===== src/rtl/buttons_pkg.sv =====
// Shared floor-count constants, floor-vector type and per-group valid-mask helper
// for the elevator button request latches.
package buttons_pkg;

  localparam int BUTTONS_WIDTH_DEFAULT = 8;
  localparam int BOTTOM_FLOOR          = 0;
  localparam int TOP_FLOOR             = BUTTONS_WIDTH_DEFAULT - 1;

  typedef logic [BUTTONS_WIDTH_DEFAULT-1:0] floor_vec_t;

  typedef enum logic [1:0] {
    GRP_IN   = 2'd0,
    GRP_UP   = 2'd1,
    GRP_DOWN = 2'd2
  } btn_group_e;

  // Up at the top floor and down at the bottom floor are meaningless calls.
  function automatic logic [63:0] group_valid_mask(input btn_group_e grp, input int width);
    logic [63:0] m;
    m = '0;
    for (int i = 0; i < width; i++) begin
      m[i] = 1'b1;
    end
    if (grp == GRP_UP) begin
      m[width-1] = 1'b0;
    end
    if (grp == GRP_DOWN) begin
      m[BOTTOM_FLOOR] = 1'b0;
    end
    return m;
  endfunction

endpackage


===== src/rtl/button_latch_bank.sv =====
// Vector of sticky set/clear request registers; clear wins over set, and bits
// outside VALID_MASK are held at 0.
module button_latch_bank
  import buttons_pkg::*;
#(
  parameter int                 WIDTH      = BUTTONS_WIDTH_DEFAULT,
  parameter logic [WIDTH-1:0]   VALID_MASK = '1
) (
  input  logic             clk,
  input  logic             reset,
  input  logic [WIDTH-1:0] set_in,
  input  logic [WIDTH-1:0] clr_in,
  output logic [WIDTH-1:0] active_out,
  output logic [WIDTH-1:0] active_next
);

  logic [WIDTH-1:0] active_d;
  logic [WIDTH-1:0] active_q;

  always_comb begin
    active_d = reset ? '0 : ((active_q | (set_in & VALID_MASK)) & ~clr_in);
  end

  always_ff @(posedge clk) begin
    if (reset) begin
      active_q <= '0;
    end else begin
      active_q <= active_d;
    end
  end

  assign active_out  = active_q;
  assign active_next = active_d;

endmodule


===== src/rtl/buttons.sv =====
// Elevator request latch: cabin, hall-up and hall-down presses held until cleared.
// Define BUTTONS_SYNC_EN to pass every button through a two-flop synchronizer first.
module buttons
  import buttons_pkg::*;
#(
  parameter int BUTTONS_WIDTH = BUTTONS_WIDTH_DEFAULT
) (
  input  logic                     clk,
  input  logic                     reset,
  input  logic [BUTTONS_WIDTH-1:0] btn_num_in,
  input  logic [BUTTONS_WIDTH-1:0] btn_up_out,
  input  logic [BUTTONS_WIDTH-1:0] btn_down_out,
  input  logic [BUTTONS_WIDTH-1:0] clr_in_levels,
  input  logic [BUTTONS_WIDTH-1:0] clr_up_levels,
  input  logic [BUTTONS_WIDTH-1:0] clr_down_levels,
  output logic [BUTTONS_WIDTH-1:0] active_in_levels,
  output logic [BUTTONS_WIDTH-1:0] active_out_up_levels,
  output logic [BUTTONS_WIDTH-1:0] active_out_down_levels,
  output logic                     any_active
);

  localparam int NUM_GROUPS = 3;

  localparam logic [NUM_GROUPS-1:0][BUTTONS_WIDTH-1:0] VALID_MASKS = {
    BUTTONS_WIDTH'(group_valid_mask(GRP_DOWN, BUTTONS_WIDTH)),
    BUTTONS_WIDTH'(group_valid_mask(GRP_UP,   BUTTONS_WIDTH)),
    BUTTONS_WIDTH'(group_valid_mask(GRP_IN,   BUTTONS_WIDTH))
  };

  logic [NUM_GROUPS-1:0][BUTTONS_WIDTH-1:0] btn_raw;
  logic [NUM_GROUPS-1:0][BUTTONS_WIDTH-1:0] btn_set;
  logic [NUM_GROUPS-1:0][BUTTONS_WIDTH-1:0] clr_vec;
  logic [NUM_GROUPS-1:0][BUTTONS_WIDTH-1:0] active_vec;
  logic [NUM_GROUPS-1:0][BUTTONS_WIDTH-1:0] next_vec;

  assign btn_raw = {btn_down_out, btn_up_out, btn_num_in};
  assign clr_vec = {clr_down_levels, clr_up_levels, clr_in_levels};

`ifdef BUTTONS_SYNC_EN
  logic [NUM_GROUPS-1:0][BUTTONS_WIDTH-1:0] sync_meta_d, sync_meta_q;
  logic [NUM_GROUPS-1:0][BUTTONS_WIDTH-1:0] sync_out_d,  sync_out_q;

  always_comb begin
    sync_meta_d = btn_raw;
    sync_out_d  = sync_meta_q;
  end

  always_ff @(posedge clk) begin
    if (reset) begin
      sync_meta_q <= '0;
      sync_out_q  <= '0;
    end else begin
      sync_meta_q <= sync_meta_d;
      sync_out_q  <= sync_out_d;
    end
  end

  assign btn_set = sync_out_q;
`else
  assign btn_set = btn_raw;
`endif

  for (genvar gi = 0; gi < NUM_GROUPS; gi++) begin : g_bank
    button_latch_bank #(
      .WIDTH      (BUTTONS_WIDTH),
      .VALID_MASK (VALID_MASKS[gi])
    ) u_bank (
      .clk         (clk),
      .reset       (reset),
      .set_in      (btn_set[gi]),
      .clr_in      (clr_vec[gi]),
      .active_out  (active_vec[gi]),
      .active_next (next_vec[gi])
    );
  end

  // Built from next-state so it lands on the same edge as the request vectors.
  logic any_active_d;
  logic any_active_q;

  always_comb begin
    any_active_d = |next_vec;
  end

  always_ff @(posedge clk) begin
    if (reset) begin
      any_active_q <= 1'b0;
    end else begin
      any_active_q <= any_active_d;
    end
  end

  assign active_in_levels       = active_vec[GRP_IN];
  assign active_out_up_levels   = active_vec[GRP_UP];
  assign active_out_down_levels = active_vec[GRP_DOWN];
  assign any_active             = any_active_q;

endmodule


===== config.mk =====
export PLATFORM = asap7
export DESIGN_NAME = buttons
export DESIGN_NICKNAME = d
export VERILOG_FILES = /design/src/rtl/buttons_pkg.sv /design/src/rtl/button_latch_bank.sv /design/src/rtl/buttons.sv
export SDC_FILE = /design/constraint.sdc
export NUM_CORES = 1
export LEC_CHECK = 0
export ABC_AREA = 0
export BUFFER_PORTS_ARGS = -buffer_cell BUFx2_ASAP7_75t_R
export CORE_MARGIN = 1.5
export CORE_UTILIZATION = 48
export CORNER = BC
export CTS_BUF_LIST = BUFx8_ASAP7_75t_R
export CTS_CLUSTER_DIAMETER = 15
export CTS_CLUSTER_SIZE = 24
export DETAILED_ROUTE_END_ITERATION = 8
export PLACE_DENSITY = 0.95
export SYNTH_ARGS = -nofsm -noshare
export SYNTH_HDL_FRONTEND = slang
export SYNTH_SLANG_ARGS = --single-unit

===== constraint.sdc =====
# times in ps, capacitances in fF
create_clock -name clk -period 230 [get_ports clk]
set_input_delay 0 -clock clk [delete_from_list [all_inputs] [get_ports clk]]
set_output_delay 0 -clock clk [all_outputs]
set_load 5 [all_outputs]

==> out/metrics.yaml, run 1 <==
status:
  stop_error: "[ERROR DPL-0033] detailed placement checks failed during check placement."
  lastStage: "4_1_cts"
  status: "aborted with a tool error"
yosys:
  ys_seq_area_share_pct: 50.6
  ys_warn_count: 1
  postSynthCellCount: 112
  synth_comb_area_leader: "simple AND/OR/NAND/NOR gates"
  syn_area_per_cell_sq_um: 0.129
  syn_nets: 162
  synth_xor_area_share_pct: 0
  yosys.area.top_type: "DFFHQNx1"
  ys_ff_latch: 25
  yosys.area.top_type_share_pct: 50.6
  synthSimpleGateAreaFrac_pct: 20.6
  synth_compound_area_share_pct: 16.4
  ys_types: 14
  synth_area_leaders: "DFFHQNx1 (51%), OA21x2 (14%), NOR2x1 (13%)"
  synth_adder_area_share_pct: 0
  syn_area_sq_um: 14.4
die:
  start_util_pct: 51.5
  die-width_microns: 8.48
  rows: 19
  ioPinCount: 75
  die_h_microns: 8.48
clock_network:
  cts_resized: 0
  cts_hold_buf: 90
  clockRootBuffer: "BUFx8"
  clock-sinks: 25
  htree_num_levels: 1
  cts_setup_buffers: 0
  cts_buffer_depth: 2
  numCtsBuffers: 3
placement:
  place.gp.congestion: 0.506
  pre_cts_ws_ps: 64.1
  place_hpwl_microns: 335
  port_buffers: 72
[kinds of logic after synthesis]
| logic type | after synthesis |
|---|---|
| buf+inv | 32 |
| simple gates | 32 |
| compound gates | 23 |
| flops | 25 |
[synth_stat cells]
master and count:
AND3x1 1, AO21x1 2, BUFx12f 1, BUFx4f 1, BUFx6f 1, DFFHQNx1 25
INVx1 29, NOR2x1 22, NOR2x2 1, OA21x2 20, OA22x2 1, OR3x1 2
OR4x1 4, OR5x1 2
[per-stage QoR]
stage          util (%)  std cells  instance area, sq um
3_3_place_gp       72.7        220                  20.3
2_1_floorplan         -        112                  14.4
3_5_place_dp       72.7        220                  20.3
==> run 2: changes to the inputs <==
- CORE_AREA: unset -> 1.5 1.5 9.6 9.8
- CORE_MARGIN: 1.5 -> unset
- CORE_UTILIZATION: 48 -> unset
- CTS_BUF_LIST: BUFx8_ASAP7_75t_R -> unset
- CTS_CLUSTER_DIAMETER: 15 -> unset
- CTS_CLUSTER_SIZE: 24 -> unset
- DIE_AREA: unset -> 0 0 11.1 11.3
- PLACE_DENSITY: 0.95 -> unset
- PLACE_DENSITY_LB_ADDON: unset -> 0.15
==> run 2 against run 1 <==
Against the previous run:
- the run now ends clean
- synthesized cell count stayed put
- synthesized area stayed put
==> out/metrics.yaml, run 2 <==
status:
  status: "finished, final reports clean"
power:
  netSwitchingPower_mw: 0.0976
  intPower_mw: 0.258
  vdd_ir_drop_max_uv: 2820
  swShare_pct: 27.5
  power.density_nw_per_um2: 12100
  p_clk_share_pct: 20.6
  leakagePower_nw: 17.3
  comb_power_share_pct: 30.9
  power_frac_seq_pct: 48.5
  p_total_mw: 0.356
drt:
  wl_per_cell_microns: 1.35
  drt_iter0_drc: 7
  drt_pass1_iterations: 2
  drt-vias-per-instance: 4.61
  postRouteAntennaNets: 0
  vias: 1641
  routed_wl_microns: 480
  route.detailed.drc: 0
die:
  rows: 30  # +11
  die_h_microns: 11.3  # +33%
  start_util_pct: 22.1  # -29 points
  placeableCoreArea_sq_um: 65.2
  ioPinCount: 75  # unchanged
  die-width_microns: 11.1  # +31%
  dieArea_sq_um: 125
sta:
  fin_crit_sh_pct: 67.6
  hold_viol_final: 0
  setup_violations: 0
  max_freq_mhz: 6430
  finClkSkew_ps: 3.07
  slew_headroom_pct: 78.5
  finalCriticalPeriod_ps: 156
  worst_slew_pin_slew_ps: 68.8
  rsz0062_at_grt: "false"
  maxSlewViolCount: 0
  setup_tns_ps: 0
worst_setup_path:
  worstSetupPathType: "flop to flop"
  crit_buf_inv: 1
  end_kind: "flop"
  path_max_fanout: 2
  worst_ep_required_time_ps: 266
  path_cells: "INVx1 -> OA21x2 -> OR4x1 -> OR5x1 -> OR4x1"
  regToRegStartpoint: "g_bank[2].u_bank.active_out[4]"
  crit_family: "simple AND/OR/NAND/NOR gates"
  worst_path_max_delay_cell: "DFFHQNx1"
  crit_top_cell: "OR4x1"
  critPathMaxStageDelay_ps: 40
  cp.arrival_ps: 192
  cp-startpoint: "g_bank[2].u_bank.active_out[4]"
  start_kind: "flop"
clock_network:
  clockRootBuffer: "BUFx2"
  cts_resized: 0  # unchanged
  cts_setup_buffers: 0  # unchanged
  clock-sinks: 25  # unchanged
  cts_hold_buf: 102  # +13%
  cts_buffer_depth: 2  # unchanged
  cts_tree: "done"
  htree_num_levels: 1  # unchanged
  worstSkewPairLatency_ps: 37
  numCtsBuffers: 3  # unchanged
  clkSlewWorstSetupHoldPaths_ps: 31
finish:
  largest_reg_flops: 24
  mostFrequentLayoutCells: "BUFx2 (186), INVx1 (29), DFFHQNx1 (25)"
  syn2layout_area_growth_pct: 103
  num-nets-final: 347
  drive_above_1_share_pct: 70.6
  final_common_cell: "BUFx2"
  design_area_sq_um: 29.3
  final_cells: 356
  num_antenna_cells: 0
yosys:
  ys_types: 14  # unchanged
  synth_ff_type: "DFFHQNx1"
  syn_area_sq_um: 14.4  # unchanged
  yosys.area.top_type_share_pct: 50.6  # unchanged
  syn_area_per_cell_sq_um: 0.129  # unchanged
  ys_warn_count: 1  # unchanged
  synth_most_common_cell: "INVx1"
  synth_area_leaders: "DFFHQNx1 (51%), OA21x2 (14%), NOR2x1 (13%)"
  synth_commonest_cells: "INVx1 (29), DFFHQNx1 (25), NOR2x1 (22)"
  ys_seq_area_share_pct: 50.6  # unchanged
  synth-async-reset-ratio_pct: 0  # unchanged
  syn_nets: 162  # unchanged
  postSynthCellCount: 112  # unchanged
  ys_ff_latch: 25  # unchanged
  yosys.area.top_type: "DFFHQNx1"
global_route:
  grt_use_total_pct: 4.78
  grt.overflow.total: 0
  grt_pass1_wl_microns: 770
  grt_pass1_vias: 1826
  grt_max_degree: 17
job:
  drv_cap: 0
placement:
  place.gp.congestion: 0.511  # +1.0%
  placed_area_sq_um: 21.0  # +3.2%
  dp.cells: 242  # +10%
  port_buffers: 72  # unchanged
  place_hpwl_microns: 335  # about the same
worst_hold_path:
  hp-class: "input port to flop"
  min_from: "clr_up_levels[6]"
==> run 2: cell counts after synthesis <==
Identical to the previous run, type by type.
==> run 2: logic make-up after synthesis <==
| logic type | synth area share (%) |
|---|---|
| AO/OA/AOI/OAI | 16.4 |
| buffers and inverters | 12.4 |
| flip-flops | 50.6 |
| AND/OR/NAND/NOR | 20.6 |
==> run 2: per-stage QoR <==
step	utilization (%)	setup WS [ps]	hold slack [ps]
finish	44.9	74.4	1.35
global route	44.9	70.4	0.591
CTS	44.0	76.1	-11.2
detailed placement	32.2	59.0	17.6
global placement	32.2	60.4	17.3
floorplan	-	65.0	4.47
==> run 2: power groups by stage <==
stage | Sequential (mW) | Clock [mW] | Combinational (mW)
finish | 0.172 | 0.0733 | 0.110
global route | 0.173 | 0.0796 | 0.115
CTS | 0.172 | 0.0754 | 0.107
detailed placement | 0.178 | 0 | 0.0711
global placement | 0.179 | 0 | 0.0705
floorplan | 0.178 | 0 | 0.0429
==> run 2: tightest hold or removal path: cells and delay by family <==
kind | cells | cell delay (ps)
AO/OA/AOI/OAI | 1 | 12
AND/OR/NAND/NOR | 1 | 6
buffers and inverters | 3 | 35
==> run 2: metal layers <==
layer | GRT usage, % | vias to the layer above | routed length, microns
M7 | 0 | - | 0
M6 | 0 | 0 | 0
M5 | 2.94 | 0 | 48
M4 | 2.28 | 44 | 45
M3 | 9.95 | 89 | 224
M2 | 8.24 | 796 | 162
M1 | - | 712 | -
==> run 2: worst paths after layout <==
path | depth (start not counted) | slack [ps] | endpoint
max | 5 | 74 | any_active
min | 5 | 1 | g_bank[1].u_bank.active_out[6]
max reg2reg | 5 | 74 | any_active
min reg2reg | 3 | 58 | g_bank[2].u_bank.active_out[0]
==> run 2: cell type report <==
| cell class | instances | area [sq um] |
|---|---|---|
| timing repair buffer | 183 | 13.4 |
| fill | 356 | 35.9 |
| sequential | 25 | 7.29 |
| inverter | 29 | 1.27 |
| tap | 60 | 1.75 |
| multi-input combinational | 55 | 5.34 |
| clock buffer | 4 | 0.292 |
No activity file was read; power rests on OpenSTA's default activity.
==> run 3: changes to the inputs <==
- clock period: 230 -> 140 ps (I/O delays scaled with it)
==> run 3 against run 2 <==
Against the previous run:
- the flow now finishes with violations (negative setup slack)
- clock-buffer cell count did not move
- sequential power up 65%
- sequential share of layout area is 0.38 points lower
- global-route usage decreased by 0.13 points
- highest routed layer unchanged
==> out/metrics.yaml, run 3 (synthesis results as in run 2) <==
clock_network:
  numCtsBuffers: 3  # unchanged
  worstSkewPairLatency_ps: 37  # about the same
  cts_resized: 0  # unchanged
  cts_buffer_depth: 2  # unchanged
  cts_setup_buffers: 0  # unchanged
  clock-sinks: 25  # unchanged
  cts_tree: "done"
  htree_num_levels: 1  # unchanged
  clkSlewWorstSetupHoldPaths_ps: 31  # about the same
  clockRootBuffer: "BUFx2"
worst_setup_path:
  worstSetupPathType: "flop to flop"
  start_kind: "flop"
  critPathMaxStageDelay_ps: 43  # +3 ps
  worst_path_max_delay_cell: "DFFHQNx1"
  worst_ep_required_time_ps: 177  # -89 ps
  end_kind: "flop"
  cp.arrival_ps: 185  # -6 ps
  path_max_fanout: 2  # unchanged
  crit_buf_inv: 1  # unchanged
  crit_top_cell: "OR4x1"
  path_cells: "INVx2 -> OA21x2 -> OR4x1 -> OR5x1 -> OR4x1"
  crit_family: "simple AND/OR/NAND/NOR gates"
power:
  power.density_nw_per_um2: 19800  # +63%
  p_total_mw: 0.589  # +66%
  leakagePower_nw: 17.6  # +2.1%
  vdd_ir_drop_max_uv: 5010  # +78%
sta:
  rsz0062_at_grt: "true"
  maxSlewViolCount: 0  # unchanged
  slew_headroom_pct: 85.3  # +6.8 points
  worst_slew_pin_slew_ps: 47.1  # -21.7 ps
  fin_hold_ws_ps: 1.19  # -0.160 ps
  setup_violations: 1  # +1
  finalCriticalPeriod_ps: 149  # -6.99 ps
  hold_viol_final: 0  # unchanged
  setup_tns_ps: -8.57  # -8.57 ps
  fin_crit_sh_pct: 106  # +38 points
  max_freq_mhz: 6730  # +4.7%
  finClkSkew_ps: 2.79  # -0.281 ps
  fin_ws_ps: -8.57  # -83.0 ps
die:
  die_h_microns: 11.3  # unchanged
  dieArea_sq_um: 125  # unchanged
  rows: 30  # unchanged
  placeableCoreArea_sq_um: 65.2  # unchanged
  ioPinCount: 75  # unchanged
  start_util_pct: 22.1  # unchanged
  die-width_microns: 11.1  # unchanged
drt:
  drt-vias-per-instance: 4.53  # -1.8%
  routed_wl_microns: 467  # -2.7%
  drt_pass1_iterations: 2  # unchanged
  vias: 1630  # -0.67%
  route.detailed.drc: 0  # unchanged
  postRouteAntennaNets: 0  # unchanged
  wl_per_cell_microns: 1.30  # -3.8%
  drt_iter0_drc: 14  # +7
global_route:
  grt_max_degree: 14  # -3
  grt_pass1_vias: 1775  # -2.8%
  grt.overflow.total: 0  # unchanged
  grt_pass1_wl_microns: 748  # -2.9%
  grt_use_total_pct: 4.65  # -0.13 points
status:
  status: "finished, violations left"
  violations: "negative setup slack"
placement:
  port_buffers: 72  # unchanged
  place_hpwl_microns: 343  # +2.6%
  place.gp.congestion: 0.508  # -0.53%
finish:
  drive_above_1_share_pct: 73.7  # +3.1 points
  largest_reg_flops: 24  # unchanged
  final_util_pct: 45.6  # +0.69 points
  mostFrequentLayoutCells: "BUFx2 (187), DFFHQNx1 (25), NOR2x1 (22)"
  syn2layout_area_growth_pct: 106
  num_antenna_cells: 0  # unchanged
  num-nets-final: 351  # +1.2%
  final_common_cell: "BUFx2"
worst_hold_path:
  hp-class: "input port to flop"
job:
  drv_cap: 0  # unchanged
run 3: cell count changes in the layout (fill, tap and decap cells not counted), sizes merged:
cell / delta
BUF: +4
run 3: metrics by stage:
step                instance area, sq um  std cells  setup WS, ps
global placement                    21.4        245         -12.3
floorplan                           14.5        112         -13.6
detailed placement                  21.4        245         -14.9
finish                              29.7        360         -8.57
CTS                                 29.0        350         -8.02
global route                        29.7        360         -12.3
run 3: area by class of cell:
| class | count | area, sq um |
|---|---|---|
| clock buffer | 4 | 0.292 |
| fill | 359 | 35.4 |
| timing repair buffer | 187 | 13.7 |
| inverter | 29 | 1.39 |
| tap | 60 | 1.75 |
| multi-input combinational | 55 | 5.34 |
| sequential | 25 | 7.29 |
run 3: repair_timing:
item                                    4_1_cts  5_1_grt
endpoints found under the hold margin        24        8
endpoints found under the setup margin        1        1
pin swaps                                     0        3
hold buffers                                101       10
run 3: worst register-to-register path, stage by stage (launching register included):
cell and delay, ps:
DFFHQNx1 43, INVx2 7, OA21x2 18, OR4x1 28, OR5x1 30, OR4x1 23
run 3: power breakdown:
part	switching [mW]	total (mW)	internal [mW]
sequential	0.00456	0.284	0.280
clock	0.0830	0.121	0.0385
combinational	0.0753	0.184	0.108
run 3: path summary, 6_finish.rpt:
check        slack, ps                           start                              to  cells after the start
max                 -9  g_bank[0].u_bank.active_out[3]                      any_active                      5
min reg2reg         49  g_bank[0].u_bank.active_out[0]  g_bank[0].u_bank.active_out[0]                      2
max reg2reg         -9  g_bank[0].u_bank.active_out[3]                      any_active                      5
min                  1                clr_up_levels[3]  g_bank[1].u_bank.active_out[3]                      5
run 3: metal layers:
layer / routed length (microns) / track usage, % / vias to the layer above
M3: 207 / 9.12 / 86
M2: 174 / 8.70 / 787
M1: - / - / 720
M4: 55 / 2.76 / 37
M5: 30 / 2.23 / 0
M6: 0 / 0 / 0
M7: 0 / 0 / -
==> run 4: changes to the inputs <==
- clock period: 140 -> 180 ps (I/O delays scaled with it)
==> run 4 against run 3 <==
Against the previous run:
- the flow now finishes without violations
- sequential cell count stayed put
- utilization decreased by 0.67 points
- largest power group unchanged
- die area unchanged
==> out/metrics.yaml, run 4 (synthesis results as in run 2) <==
sta:
  setup_violations: 0  # -1
  max_freq_mhz: 6510  # -3.3%
  hold_viol_final: 0  # unchanged
  rsz0062_at_grt: "false"
  finalCriticalPeriod_ps: 154  # +5.03 ps
  worst_slew_pin_slew_ps: 43.2  # -3.82 ps
  slew_headroom_pct: 86.5  # +1.2 points
  maxSlewViolCount: 0  # unchanged
  fin_crit_sh_pct: 85.3  # -21 points
  finClkSkew_ps: 2.06  # -0.730 ps
  setup_tns_ps: 0  # +8.57 ps
power:
  p_clk_share_pct: 20.5  # about the same
  netSwitchingPower_mw: 0.124  # -24%
  intPower_mw: 0.330  # -23%
  power_frac_seq_pct: 48.5  # +0.3 points
  leakagePower_nw: 17.3  # -1.9%
  power.density_nw_per_um2: 15500  # -22%
  vdd_ir_drop_max_uv: 3120  # -38%
  comb_power_share_pct: 31.0  # -0.2 points
  swShare_pct: 27.4  # -0.27 points
finish:
  design_area_sq_um: 29.3  # -1.5%
  mostFrequentLayoutCells: "BUFx2 (185), INVx1 (29), DFFHQNx1 (25)"
  num-nets-final: 347  # -1.1%
  multiInputGateArea_sq_um: 5.34  # unchanged
  num_antenna_cells: 0  # unchanged
  largest_reg_flops: 24  # unchanged
  drive_above_1_share_pct: 70.6  # -3.1 points
  final_common_cell: "BUFx2"
  fillers: 377  # +5.0%
  syn2layout_area_growth_pct: 103
  seqCellArea_sq_um: 7.29  # unchanged
die:
  die-width_microns: 11.1  # unchanged
  start_util_pct: 22.1  # unchanged
  ioPinCount: 75  # unchanged
  rows: 30  # unchanged
  placeableCoreArea_sq_um: 65.2  # unchanged
  die_h_microns: 11.3  # unchanged
  dieArea_sq_um: 125  # unchanged
worst_setup_path:
  rrSetupSlack_ps: 26  # +35 ps
  end_kind: "flop"
  cp.arrival_ps: 190  # +5 ps
  cp-startpoint: "g_bank[2].u_bank.active_out[4]"
  start_kind: "flop"
  path_max_fanout: 2  # unchanged
  worstSetupPathType: "flop to flop"
  regToRegStartpoint: "g_bank[2].u_bank.active_out[4]"
  worst_ep_required_time_ps: 217  # +40 ps
worst_hold_path:
  hp-class: "input port to flop"
  min_from: "clr_up_levels[4]"
clock_network:
  clock-sinks: 25  # unchanged
  clkSlewWorstSetupHoldPaths_ps: 31  # about the same
  cts_resized: 0  # unchanged
  clockRootBuffer: "BUFx2"
  worstSkewPairLatency_ps: 36  # about the same
  numCtsBuffers: 3  # unchanged
  htree_num_levels: 1  # unchanged
  cts_buffer_depth: 2  # unchanged
  cts_tree: "done"
drt:
  wl_per_cell_microns: 1.34  # +3.3%
  postRouteAntennaNets: 0  # unchanged
  routed_wl_microns: 477  # +2.1%
  drt_pass1_iterations: 2  # unchanged
  vias: 1640  # +0.61%
  route.detailed.drc: 0  # unchanged
  drt-vias-per-instance: 4.61  # +1.7%
  drt_iter0_drc: 6  # -8
placement:
  port_buffers: 72  # unchanged
  place_hpwl_microns: 337  # -1.9%
  place.gp.congestion: 0.507  # -0.28%
  placed_area_sq_um: 21.1  # -1.4%
global_route:
  grt_pass1_vias: 1831  # +3.2%
  grt.overflow.total: 0  # unchanged
  grt_max_degree: 14  # unchanged
  grt_pass1_wl_microns: 751  # +0.40%
  grt_use_total_pct: 4.68  # +0.034 points
status:
  status: "finished, final reports clean"
job:
  drv_cap: 0  # unchanged
-- run 4: critical path: stages, from the launching register on --
cell and delay, ps:
DFFHQNx1 40, INVx1 9, OA21x2 18, OR4x1 26, OR5x1 34, OR4x1 26
-- run 4: final timing paths --
check / end / cells after the start
setup / recovery: any_active / 5
hold / removal: g_bank[1].u_bank.active_out[4] / 5
setup reg to reg: any_active / 5
hold reg to reg: g_bank[2].u_bank.active_out[0] / 3
-- run 4: metrics by stage --
step	utilization, %	power, mW	cells	hold WS, ps	setup WS [ps]
2_1_floorplan	-	0.283	112	4.47	15.0
3_3_place_gp	32.3	0.319	243	17.3	23.2
3_5_place_dp	32.3	0.320	243	17.5	21.6
4_1_cts	44.1	0.454	348	-11.2	24.0
5_1_grt	45.0	0.469	356	1.02	21.5
6_report	45.0	0.454	356	0.507	26.4
-- run 4: final cells by class --
cell class	count	area share (%)
multi-input cells	55	18.2
inverters	29	4.33
clock buffers	4	0.995
repair buffers	183	45.6
well taps	60	5.97
flip-flops and latches	25	24.9
-- run 4: layer usage --
| metal | vias to the layer above | wire (microns) | GRT usage [%] |
|---|---|---|---|
| M3 | 92 | 222 | 9.82 |
| M6 | 0 | 0 | 0 |
| M2 | 792 | 162 | 7.79 |
| M7 | - | 0 | 0 |
| M4 | 44 | 44 | 2.34 |
| M5 | 0 | 48 | 3.01 |
| M1 | 712 | - | - |
-- run 4: power by group through the flow --
stage / Clock [mW] / Combinational, mW / Sequential, mW
floorplan: 0 / 0.0548 / 0.228
global placement: 0 / 0.0907 / 0.228
detailed placement: 0 / 0.0915 / 0.228
CTS: 0.0963 / 0.137 / 0.220
global route: 0.101 / 0.147 / 0.221
finish: 0.0930 / 0.141 / 0.220
-- run 4: repair_timing --
item	in CTS	in global routing
hold buffers	101	8
endpoints found under the hold margin	24	5
setup buffers	0	0
